`config.mk`:
```
export PLATFORM = asap7
export DESIGN_NAME = str_fifo
export DESIGN_NICKNAME = d
export VERILOG_FILES = /design/src/rtl/str_fifo.sv
export SDC_FILE = /design/constraint.sdc
export NUM_CORES = 1
export LEC_CHECK = 0
export BUFFER_PORTS_ARGS = -buffer_cell BUFx2_ASAP7_75t_R
export CORE_ASPECT_RATIO = 1.1
export CORE_MARGIN = 1.2
export CORE_UTILIZATION = 60
export CORNER = BC
export DETAILED_ROUTE_END_ITERATION = 10
export PLACE_DENSITY = 0.81
export SLEW_MARGIN = 25
export SYNTH_ARGS = -nofsm -noshare
export SYNTH_HDL_FRONTEND = slang
export SYNTH_SLANG_ARGS = --single-unit
```
`constraint.sdc`:
```
# times in ps, capacitances in fF
create_clock -name clk -period 260 [get_ports clk]
set_input_delay 39 -clock clk [delete_from_list [all_inputs] [get_ports clk]]
set_output_delay 39 -clock clk [all_outputs]
set_load 5 [all_outputs]
```
`src/rtl/str_fifo.sv`:
```
// str_fifo: synchronous valid/ready stream FIFO, first-word-fall-through.
// Depth is 2**AW words. Both handshake flags are registered, so neither
// s_tready nor m_tvalid has a combinational path from any input.
// Optional feature: define STR_FIFO_CNT_EN to add the registered m_tcount
// occupancy output (AW+1 bits, 0..DEPTH).
module str_fifo #(
  parameter int DW = 32,
  parameter int AW = 4
) (
  input  logic          clk,
  input  logic          rst,
  input  logic          s_tvalid,
  output logic          s_tready,
  input  logic [DW-1:0] s_tdata,
  output logic          m_tvalid,
  input  logic          m_tready,
  output logic [DW-1:0] m_tdata
`ifdef STR_FIFO_CNT_EN
  ,
  output logic [AW:0]   m_tcount
`endif
);

  localparam int DEPTH = 1 << AW;

  // Storage is plain data: never reset, only written on a push.
  logic [DW-1:0] mem [DEPTH];

  // Pointers carry one extra wrap bit to tell full from empty.
  logic [AW:0] wr_ptr;
  logic [AW:0] rd_ptr;
  logic [AW:0] wr_ptr_nxt;
  logic [AW:0] rd_ptr_nxt;

  logic push;
  logic pop;

  // Full: same slot, opposite wrap bit.
  function automatic logic is_full(input logic [AW:0] wp, input logic [AW:0] rp);
    return (wp[AW-1:0] == rp[AW-1:0]) && (wp[AW] != rp[AW]);
  endfunction

  // Empty: pointers identical.
  function automatic logic is_empty(input logic [AW:0] wp, input logic [AW:0] rp);
    return wp == rp;
  endfunction

  // Handshakes use only the registered flags, so a pop while full cannot
  // make room for a push in the same cycle, and a push into an empty FIFO
  // is not bypassed to the output.
  assign push = s_tvalid && s_tready;
  assign pop  = m_tvalid && m_tready;

  // Next pointer values; the flags below are computed from these so that
  // they describe the state seen during the following cycle.
  always_comb begin
    wr_ptr_nxt = wr_ptr;
    rd_ptr_nxt = rd_ptr;
    if (push) wr_ptr_nxt = wr_ptr + {{AW{1'b0}}, 1'b1};
    if (pop)  rd_ptr_nxt = rd_ptr + {{AW{1'b0}}, 1'b1};
  end

  // Pointer and flag registers; reset forces the FIFO empty and closes
  // the input for one cycle regardless of any handshake in flight.
  always_ff @(posedge clk) begin
    if (rst) begin
      wr_ptr   <= '0;
      rd_ptr   <= '0;
      s_tready <= 1'b0;
      m_tvalid <= 1'b0;
    end else begin
      wr_ptr   <= wr_ptr_nxt;
      rd_ptr   <= rd_ptr_nxt;
      s_tready <= !is_full(wr_ptr_nxt, rd_ptr_nxt);
      m_tvalid <= !is_empty(wr_ptr_nxt, rd_ptr_nxt);
    end
  end

  // Word array write on each accepted upstream word.
  always_ff @(posedge clk) begin
    if (push) mem[wr_ptr[AW-1:0]] <= s_tdata;
  end

  // Oldest word falls through to the output without a register stage.
  assign m_tdata = mem[rd_ptr[AW-1:0]];

`ifdef STR_FIFO_CNT_EN
  // Occupancy counter: up on push-only, down on pop-only, else hold.
  always_ff @(posedge clk) begin
    if (rst) begin
      m_tcount <= '0;
    end else if (push && !pop) begin
      m_tcount <= m_tcount + {{AW{1'b0}}, 1'b1};
    end else if (pop && !push) begin
      m_tcount <= m_tcount - {{AW{1'b0}}, 1'b1};
    end
  end
`endif

endmodule

```
Yosys cells after proc, flatten, opt, wreduce, memory -nomap -nowiden
Memory sizes are Yosys's and may differ from the RTL's. A register that Yosys moved wholly into a read port is not among the register bits.
Index checks and enable logic that the tools add are counted.
{"block": "word_totals", "inputBits": 36, "mem_count": 1, "regBits": 12, "elab_cells": 20, "ramBits": 512, "output_inout_bits": 34}
{"memory": "mem", "words": 16, "width": 32, "rd": 1, "rd_ports_with_merged_regs": 1, "wr": 1, "line": "27", "text": "logic [DW-1:0] mem [DEPTH];"}
{"block": "op_classes", "addsub": 2, "n_reduce_logical": 5, "mux": 5, "eq_ne": 3}
{"cell": "adder 5 x 1 -> 5 bit, second input constant", "count": 2}
{"cell": "2-to-1 mux 5 bit", "count": 2}
{"cell": "equality test 5 bit", "count": 1}
{"cell": "equality test 4 bit", "count": 1}
{"cell": "2-to-1 mux 4 bit", "count": 1}
{"cell": "logical AND 1 bit", "count": 3}
{"cell": "logical NOT 1 bit", "count": 2}
{"cell": "2-to-1 mux 1 bit", "count": 2}
{"cell": "!= test 1 bit", "count": 1}

Logic depth before layout (Yosys ltp)
Gate-level depths: netlist of run 1.
{"block": "logic_depth", "ltp_word": 5, "ltp_mapped": 9, "mapped_depth_nobuf": 6}

Worst setup path before layout of run 1
No wires, ideal clock.
{"block": "synth_path", "path_kind": "register -> output", "from": "register, netlist name rd_ptr[1]", "to": "output port m_tdata[26]", "path_buffers": 2, "arrival_ps": 186.0, "stages_incl_launch_ff": 8, "required_ps": 221.0, "slack_ps": 35.0, "path_cell_list": "DFFHQNx1 -> INVx1 -> BUFx2 -> BUFx2 -> OA211x2 -> OA21x2 -> AO21x1 -> AO21x1"}
{"item": "end, declared", "line": "17", "text": "output logic [DW-1:0] m_tdata"}

==> results of run 1 <==
==> flip-flops by register name, indices dropped and copies added (netlist names) <==
signal	count
s_tready	1
wr_ptr	5
mem	512
rd_ptr	5
m_tvalid	1
==> power groups by stage <==
stage	Clock (mW)	Sequential (mW)	Combinational, mW
final	2.25	3.58	1.44
after global routing	2.32	3.58	1.50
after CTS	2.25	3.58	1.40
after detailed placement	0	3.69	1.33
after global placement	0	3.68	1.32
after floorplan	0	3.67	1.15
==> cells in the mapped netlist (all sizes together) <==
cell,n,area (µm²)
AND2,65,5.74
AND3,33,2.89
AND4,5,0.510
AND5,2,0.233
AO21,639,56.1
BUF,250,23.1
DFFHQN,524,153
INV,192,8.49
NAND2,181,15.8
NOR2,524,45.9
OA21,49,5.00
OA211,190,22.2
OAI21,59,6.88
OR2,26,2.27
OR3,52,4.56
XNOR2,13,2.11
XOR2,2,0.335
==> cell type report <==
| class | instances | area [µm²] | area share (%) |
|---|---|---|---|
| Clock inverter | 9 | 1.33 | 0.352 |
| Sequential cell | 524 | 153 | 40.6 |
| Tap cell | 186 | 5.42 | 1.44 |
| Timing Repair Buffer | 235 | 27.4 | 7.28 |
| Clock buffer | 39 | 10.4 | 2.76 |
| Multi-Input combinational cell | 1840 | 171 | 45.3 |
| Inverter | 192 | 8.54 | 2.27 |
==> through the flow <==
stage	utilization, %	hold WS [ps]
6_report	64.9	5.19
2_1_floorplan	-	42.6
3_5_place_dp	61.6	47.9
4_1_cts	64.5	0.173
5_1_grt	64.9	1.87
3_3_place_gp	61.6	48.0
==> worst max-delay path: stages, from the launching register on <==
cell,delay [ps]
DFFHQNx3,56
BUFx6f,22
BUFx24,23
OA211x2,37
OA21x2,18
AO21x1,16
AO21x2,20
BUFx6f,15
==> per-layer routing <==
| layer | GRT usage, % | wire (µm) |
|---|---|---|
| M6 | 0 | 0 |
| M5 | 1.62 | 131 |
| M4 | 1.71 | 861 |
| M2 | 29.2 | 2680 |
| M3 | 26.3 | 3730 |
| M7 | 0 | 0 |
==> logic make-up (layout without fill, tap and decap cells) <==
logic type	count (synthesis)	in the layout	share of synthesized area, %
AO/OA/AOI/OAI	937	937	25.4
AND/OR/NAND/NOR	888	888	22.0
flip-flops	524	524	43.1
buffers and inverters	442	475	8.89
XOR/XNOR	15	15	0.690
==> repair_timing <==
action                                  4_1_cts  5_1_grt
endpoints found under the setup margin       32       32
hold buffers                                 36        0
hold endpoints to repair                    518        0
resized for setup                            49       31
setup buffers                                 2        5
pin swaps                                     0        1
gates cloned                                  2        4
==> final timing paths <==
check             cells after the start        start          end
setup / recovery                      7    rd_ptr[0]  m_tdata[22]
hold / removal                        3  s_tdata[23]   mem[5][23]
hold reg to reg                       2   mem[6][13]   mem[6][13]
setup reg to reg                      9    rd_ptr[0]     m_tvalid
==> results.toml, run 1 <==
[run_status]
outcome = "finished, violations left"
violations = "negative setup slack"

[route]
dr_total_vias = 23600
viasPerCell = 7.80
drtIter0Drc = 568
wl_per_cell_um = 2.45
drt_first_pass_iters = 4
wl_um = 7410
postRouteAntennaNets = 0
drc = 0

[synthesis]
yosysSeqAreaShare_pct = 43.1
synthCells = 2806
syn_area_um2 = 355
syn_avg_cell_area_um2 = 0.126
synthesis.nets = 2842
synth_cell_types = 30
synth_warnings = 1
ys_ff_latch = 524

[finish]
layout_commonest_cell = "AO21x1"
fin_cells = 3025
final_cell_mix = "AO21x1 (622), NOR2x1 (523), DFFHQNx1 (521), OA211x2 (190), INVx1 (187)"
fillCellCount = 2741
area_delta_synth_final_pct = 6.15
diodes = 0
final_area_um2 = 377
drive_above_1_share_pct = 23.3
fin_nets = 2856

[place]
io_buffers = 69
dp_cells = 2928
dpl_cell_area_um2 = 357
dpl.hpwl_um = 4720
pre_cts_slack_ps = 0.344
gp_congestion = 0.565

[power]
power_frac_comb_pct = 19.8
p_int_mw = 5.33
power.share.switching_pct = 26.6
p_total_mw = 7.26
ir_drop_mv = 8.31
p_per_area_nw_per_um2 = 19300
pwr-share-clk_pct = 30.9
p_switching_mw = 1.93
seqPwrFrac_pct = 49.3
leakage_nw = 267

[setup_path]
rrSetupSlack_ps = 14
end_kind = "output pin"
crit_arrival_ps = 306
cp_max_fo = 49
cp-start-kind = "flip-flop"
worstPathRequired_ps = 221
path_class = "reg -> out"

[clocking]
path_clk_slew_ps = 17
clk_latency_ps = 76
cts_made_buffers = 27
cts.sinks = 524
clock_path_buffers = 3
cts_max_level = 1
cts_tree = "done"
cts_root_buffer = "BUFx8"

[sta]
final.min_clock_period_ps = 345
relSlewSlack_pct = 69.4
rsz0062_at_grt = "true"
tightest_slew_ps = 97.9
drv_slew = 0
hold_viol = 0
setup_viol = 32
fin_tns_setup_ps = -2251
post-route-period-util_pct = 133
skew_ps = 8.19
max_freq_ghz = 2.90
fin_ws_ps = -84.7

[global_routing]
overflow = 0
grt_pass1_wl_um = 11300
grt_use_total_pct = 12.2
grt_pass1_vias = 21300
grt_max_degree = 50

[run]
maxCapViolations = 0

[worst_hold_path]
hold_class = "in -> reg"

[floorplanning]
initial_core_util_pct = 61.2
die_x_um = 25.6
rows = 93
core_area_um2 = 580
die_y_um = 27.9
io_pins = 70
die-area_um2 = 714
(Power assumes the default switching activity.)
==> run 2: changes to the inputs <==
- ABC_AREA: unset -> 1
- TNS_END_PERCENT: unset -> 30
==> run 2 against run 1 <==
Compared with the run above:
- the flow still finishes with violations (negative setup slack)
- synthesized cell count increased by 5.6%
- total power decreased by 2.4%
- maximum frequency increased by 4.7%
- worst hold slack got worse by 1.6 ps
- final area increased by 3.6%
- worst setup slack improved by 16 ps
- non-clock buffer count increased by 56
- wire length increased by 6.1%
- die area increased by 1.4%
- critical path type unchanged
- critical endpoint is now m_tdata[9]
- largest cell class unchanged
==> results.toml, run 2 <==
[sta]
drv_slew = 0
relSlewSlack_pct = 65.1
setup_viol = 32
final.min_clock_period_ps = 329
fin_tns_setup_ps = -2039
skew_ps = 7.12
rsz0062_at_grt = "true"
whs_ps = 3.57
max_freq_ghz = 3.04
post-route-period-util_pct = 127
hold_viol = 0
fin_ws_ps = -69.1
tightest_slew_ps = 112

[synthesis]
synthCells = 2962
synth_top_cells_by_count = "AO21x1 (798), DFFHQNx1 (524), NAND2x1 (486), INVx1 (299), NOR2x1 (266)"
synth_top_area_share_pct = 42.4
syn_avg_cell_area_um2 = 0.122
ys_ff_latch = 524
synth_warnings = 1
synthFlopType = "DFFHQNx1"
yosysMostFrequentCell = "AO21x1"
syn_area_um2 = 360
synth_cell_types = 24
yosys.area.top_type = "DFFHQNx1"
yosysSeqAreaShare_pct = 42.4
synth_top_cells_by_area = "DFFHQNx1 (42%), AO21x1 (19%), NAND2x1 (12%)"
synthesis.nets = 2998
synth-async-reset-ratio_pct = 0

[power]
pwr-share-clk_pct = 31.2
ir_drop_mv = 8.34
p_per_area_nw_per_um2 = 18100
seqPwrFrac_pct = 48.2
power.share.switching_pct = 26.8
p_total_mw = 7.08
p_switching_mw = 1.90
p_int_mw = 5.18
power_frac_comb_pct = 20.6
leakage_nw = 293

[floorplanning]
die_x_um = 25.8
initial_core_util_pct = 61.0
die_y_um = 28.1
die-area_um2 = 724
core_area_um2 = 591
io_pins = 70
rows = 94

[finish]
largest_reg_flops = 512
final_cell_mix = "AO21x1 (798), DFFHQNx1 (521), NAND2x1 (484), INVx1 (298), NOR2x1 (266)"
area_delta_synth_final_pct = 8.37
fin_util_pct = 66.1
diodes = 0
fillCellCount = 2833
final_area_um2 = 390
fin_nets = 3082
drive_above_1_share_pct = 21.1
layout_commonest_cell = "AO21x1"

[setup_path]
worstPathRequired_ps = 221
cp-start-kind = "flip-flop"
cp_max_fo = 36
path_class = "reg -> out"
crit_arrival_ps = 290
reg2reg_depth = 9
end_kind = "output pin"

[place]
dpl.hpwl_um = 4790
gp_congestion = 0.558
dpl_cell_area_um2 = 364
io_buffers = 69

[run]
maxCapViolations = 0

[global_routing]
grt_use_total_pct = 12.6
grt_max_degree = 57
grt_pass1_wl_um = 12000
overflow = 0
grt_pass1_vias = 23000

[route]
drtIter0Drc = 474
wl_m3_um = 4020
wl_m4_um = 946
dr_total_vias = 25200
wl_um = 7860
drt_first_pass_iters = 4
wl_per_cell_um = 2.42
top_layer = "M5"
drt-m2-wl_um = 2720
postRouteAntennaNets = 0
drc = 0
viasPerCell = 7.75

[clocking]
cts_made_buffers = 26
cts_max_level = 1
cts_tree = "done"
clk_latency_ps = 74
path_clk_slew_ps = 16
clock_path_buffers = 3
cts_root_buffer = "BUFx8"
cts.sinks = 524

[run_status]
outcome = "finished, violations left"
violations = "negative setup slack"

[worst_hold_path]
hold_class = "in -> reg"
holdPathStages = 3
[run 2: what timing repair did]
action | in CTS | in global routing
pin swaps | 15 | 31
resized for setup | 88 | 30
setup endpoints to repair | 32 | 32
cloned | 9 | 10
endpoints found under the hold margin | 262 | 24
setup buffers | 16 | 18
hold buffers | 64 | 6
[run 2: cell type report]
type	count	area (µm²)	share of cell area, %
Multi-Input combinational cell	1898	174	44.6
Timing Repair Buffer	291	33.3	8.53
Clock buffer	38	10.3	2.64
Tap cell	188	5.48	1.40
Sequential cell	524	153	39.1
Inverter	305	13.6	3.48
Clock inverter	7	0.627	0.161
[run 2: worst paths after layout]
kind / slack (ps) / end / start
worst max-delay path: -69 / m_tdata[9] / rd_ptr[1]
worst min-delay path: 4 / mem[4][31] / s_tdata[31]
worst max register to register: 6 / s_tready / rd_ptr[1]
worst min register to register: 45 / mem[12][16] / mem[12][16]
[run 2: critical path: stages, from the launching register on]
cell      delay [ps]
DFFHQNx2          56
INVx4             17
BUFx10            24
AO21x1            23
AO21x1            15
AO21x1            16
AO21x1            18
NAND2x1           11
BUFx3             18
[run 2: power groups by stage]
stage / registers [mW] / clock network [mW] / logic (mW)
after floorplan: 3.51 / 0 / 1.02
after global placement: 3.53 / 0 / 1.20
after detailed placement: 3.53 / 0 / 1.21
after CTS: 3.42 / 2.20 / 1.36
after global routing: 3.42 / 2.29 / 1.51
final: 3.42 / 2.21 / 1.46
[run 2: per-layer routing]
metal | track usage, % | up-vias
M1 | - | 9667
M2 | 29.1 | 13700
M3 | 27.7 | 1638
M4 | 1.84 | 143
M5 | 1.97 | 0
M6 | 0 | 0
M7 | 0 | -
[run 2: kinds of logic (layout without fill, tap and decap cells)]
family,Yosys count,count (layout),synth area share (%)
XOR/XNOR,13,13,0.583
buffers and inverters,540,641,9.25
AO/OA/AOI/OAI,1102,1102,28.4
flip-flops,524,524,42.4
AND/OR/NAND/NOR,783,783,19.3
[run 2: per-stage QoR]
step                      worst slack (ps)  std cells
final                                -69.1       3251
after global routing                 -74.6       3251
after CTS                            -63.9       3217
after detailed placement              4.22       3083
after global placement                4.95       3083
after floorplan                       40.4       2962
==> run 3: changes to the inputs <==
- ABC_AREA: 1 -> unset
==> run 3 against run 2 <==
Compared with the run above:
- the run still ends with negative setup slack unresolved
- clock-buffer cell count rose by 1
- die area fell by 1.4%
- critical path depth unchanged
- clock power is 2% higher
- register-to-register slack improved by 6 ps
- sequential power rose by 5%
- sequential cell count unchanged
- sequential share of layout area increased by 1.6 points
- via count shrank 6.2%
- highest routed layer is now M6
==> results.toml, run 3 (same netlist as run 1, synthesis figures left out) <==
[run_status]
outcome = "finished, violations left"
violations = "negative setup slack"

[place]
dp_cells = 2928
dpl.hpwl_um = 4720
gp_congestion = 0.565
io_buffers = 69
pre_cts_slack_ps = 0.344
dpl_cell_area_um2 = 357

[route]
postRouteAntennaNets = 0
viasPerCell = 7.83
drt_first_pass_iters = 4
wl_um = 7360
dr_total_vias = 23600
wl_per_cell_um = 2.44
drc = 0
drtIter0Drc = 594

[finish]
regArea_um2 = 153
fin_util_pct = 64.6
final_cell_mix = "AO21x1 (622), NOR2x1 (523), DFFHQNx1 (521), OA211x2 (190), INVx1 (187)"
layout_commonest_cell = "AO21x1"
drive_above_1_share_pct = 23.0
area_delta_synth_final_pct = 5.70
multi_input_area_um2 = 171
final_area_um2 = 375
diodes = 0
fillCellCount = 2756
largest_reg_flops = 512
fin_nets = 2848
fin_cells = 3017

[setup_path]
worstPathRequired_ps = 221
cp-start-kind = "flip-flop"
path_class = "reg -> out"
end_kind = "output pin"
slowest_delay_ps = 56
cp_max_fo = 49
cp_slowest_cell = "DFFHQNx3"
rr_startpoint = "rd_ptr[0]"
crit_start = "rd_ptr[0]"
crit_chain = "BUFx6f, BUFx24, NAND2x1, OA211x2, OR3x1, AND3x1, AO21x1, BUFx2"
crit_arrival_ps = 302

[floorplanning]
initial_core_util_pct = 61.2
die_x_um = 25.6
core_area_um2 = 580
rows = 93
die_y_um = 27.9
die-area_um2 = 714
io_pins = 70

[sta]
max_freq_ghz = 2.94
relSlewSlack_pct = 67.7
drv_slew = 0
post-route-period-util_pct = 131
tightest_slew_ps = 103
fin_ws_ps = -80.6
rsz0062_at_grt = "true"
setup_viol = 32
skew_ps = 9.21
fin_tns_setup_ps = -2222
whs_ps = 5.19
hold_viol = 0
final.min_clock_period_ps = 341

[clocking]
path_clk_slew_ps = 18
clk_latency_ps = 76
cts_max_level = 1
cts_tree = "done"
cts_made_buffers = 27
clock_path_buffers = 3
cts_root_buffer = "BUFx8"
cts.sinks = 524

[power]
leakage_nw = 264
p_per_area_nw_per_um2 = 19300
ir_drop_mv = 8.29
p_total_mw = 7.24

[global_routing]
grt_pass1_vias = 21300
grt_max_degree = 50
overflow = 0
grt_pass1_wl_um = 11300
grt_use_total_pct = 12.2

[run]
maxCapViolations = 0

[worst_hold_path]
hold_class = "in -> reg"
min_from = "s_tdata[22]"
==> run 3: cell count changes in the layout (fill, tap and decap cells not counted), sizes merged, moves of 57 or more <==
cell   delta
AND2     +57
AO21    -159
INV     -113
OA211   +190
BUF      -63
OA21    -210
NOR2    +256
NAND2   -321
==> run 3: cell type report <==
type / instances / share of cell area (%)
flip-flops and latches: 524 / 40.7
well taps: 186 / 1.45
multi-input cells: 1840 / 45.5
clock buffers: 39 / 2.77
inverters: 192 / 2.27
repair buffers: 227 / 6.89
clock inverters: 9 / 0.354
==> run 3: report_power, final <==
part,internal [mW],switching (mW)
Sequential,3.41,0.172
Clock,1.15,1.09
Combinational,0.753,0.662
==> run 3: timing repair <==
| action | in CTS | in global routing |
|---|---|---|
| resized for setup | 40 | 26 |
| endpoints found under the hold margin | 518 | 0 |
| gates cloned | 2 | 1 |
| setup buffers | 2 | 0 |
| pin swaps | 4 | 3 |
| endpoints found under the setup margin | 32 | 32 |
| hold buffers | 36 | 0 |
==> run 3: routing by layer <==
metal / part of all wire, % / vias up / routed length (µm) / GRT usage (%)
M7: 0 / - / 0 / 0
M6: 0.014 / 0 / 1 / 0
M5: 1.7 / 2 / 128 / 1.62
M4: 12 / 94 / 884 / 1.70
M3: 50 / 1450 / 3710 / 26.3
M2: 36 / 12800 / 2640 / 29.3
M1: - / 9230 / - / -
==> run 3: final timing paths <==
path	depth (start not counted)	slack, ps	to
worst max-delay path	8	-81	m_tdata[29]
worst max register to register	9	13	m_tvalid
worst min-delay path	3	5	mem[14][22]
worst min register to register	2	48	mem[6][7]
==> run 3: critical path: cells and delay by family, from the launching register on <==
family | cells | cell delay (ps)
flops | 1 | 56
buf+inv | 3 | 66
compound gates | 2 | 34
simple gates | 3 | 50
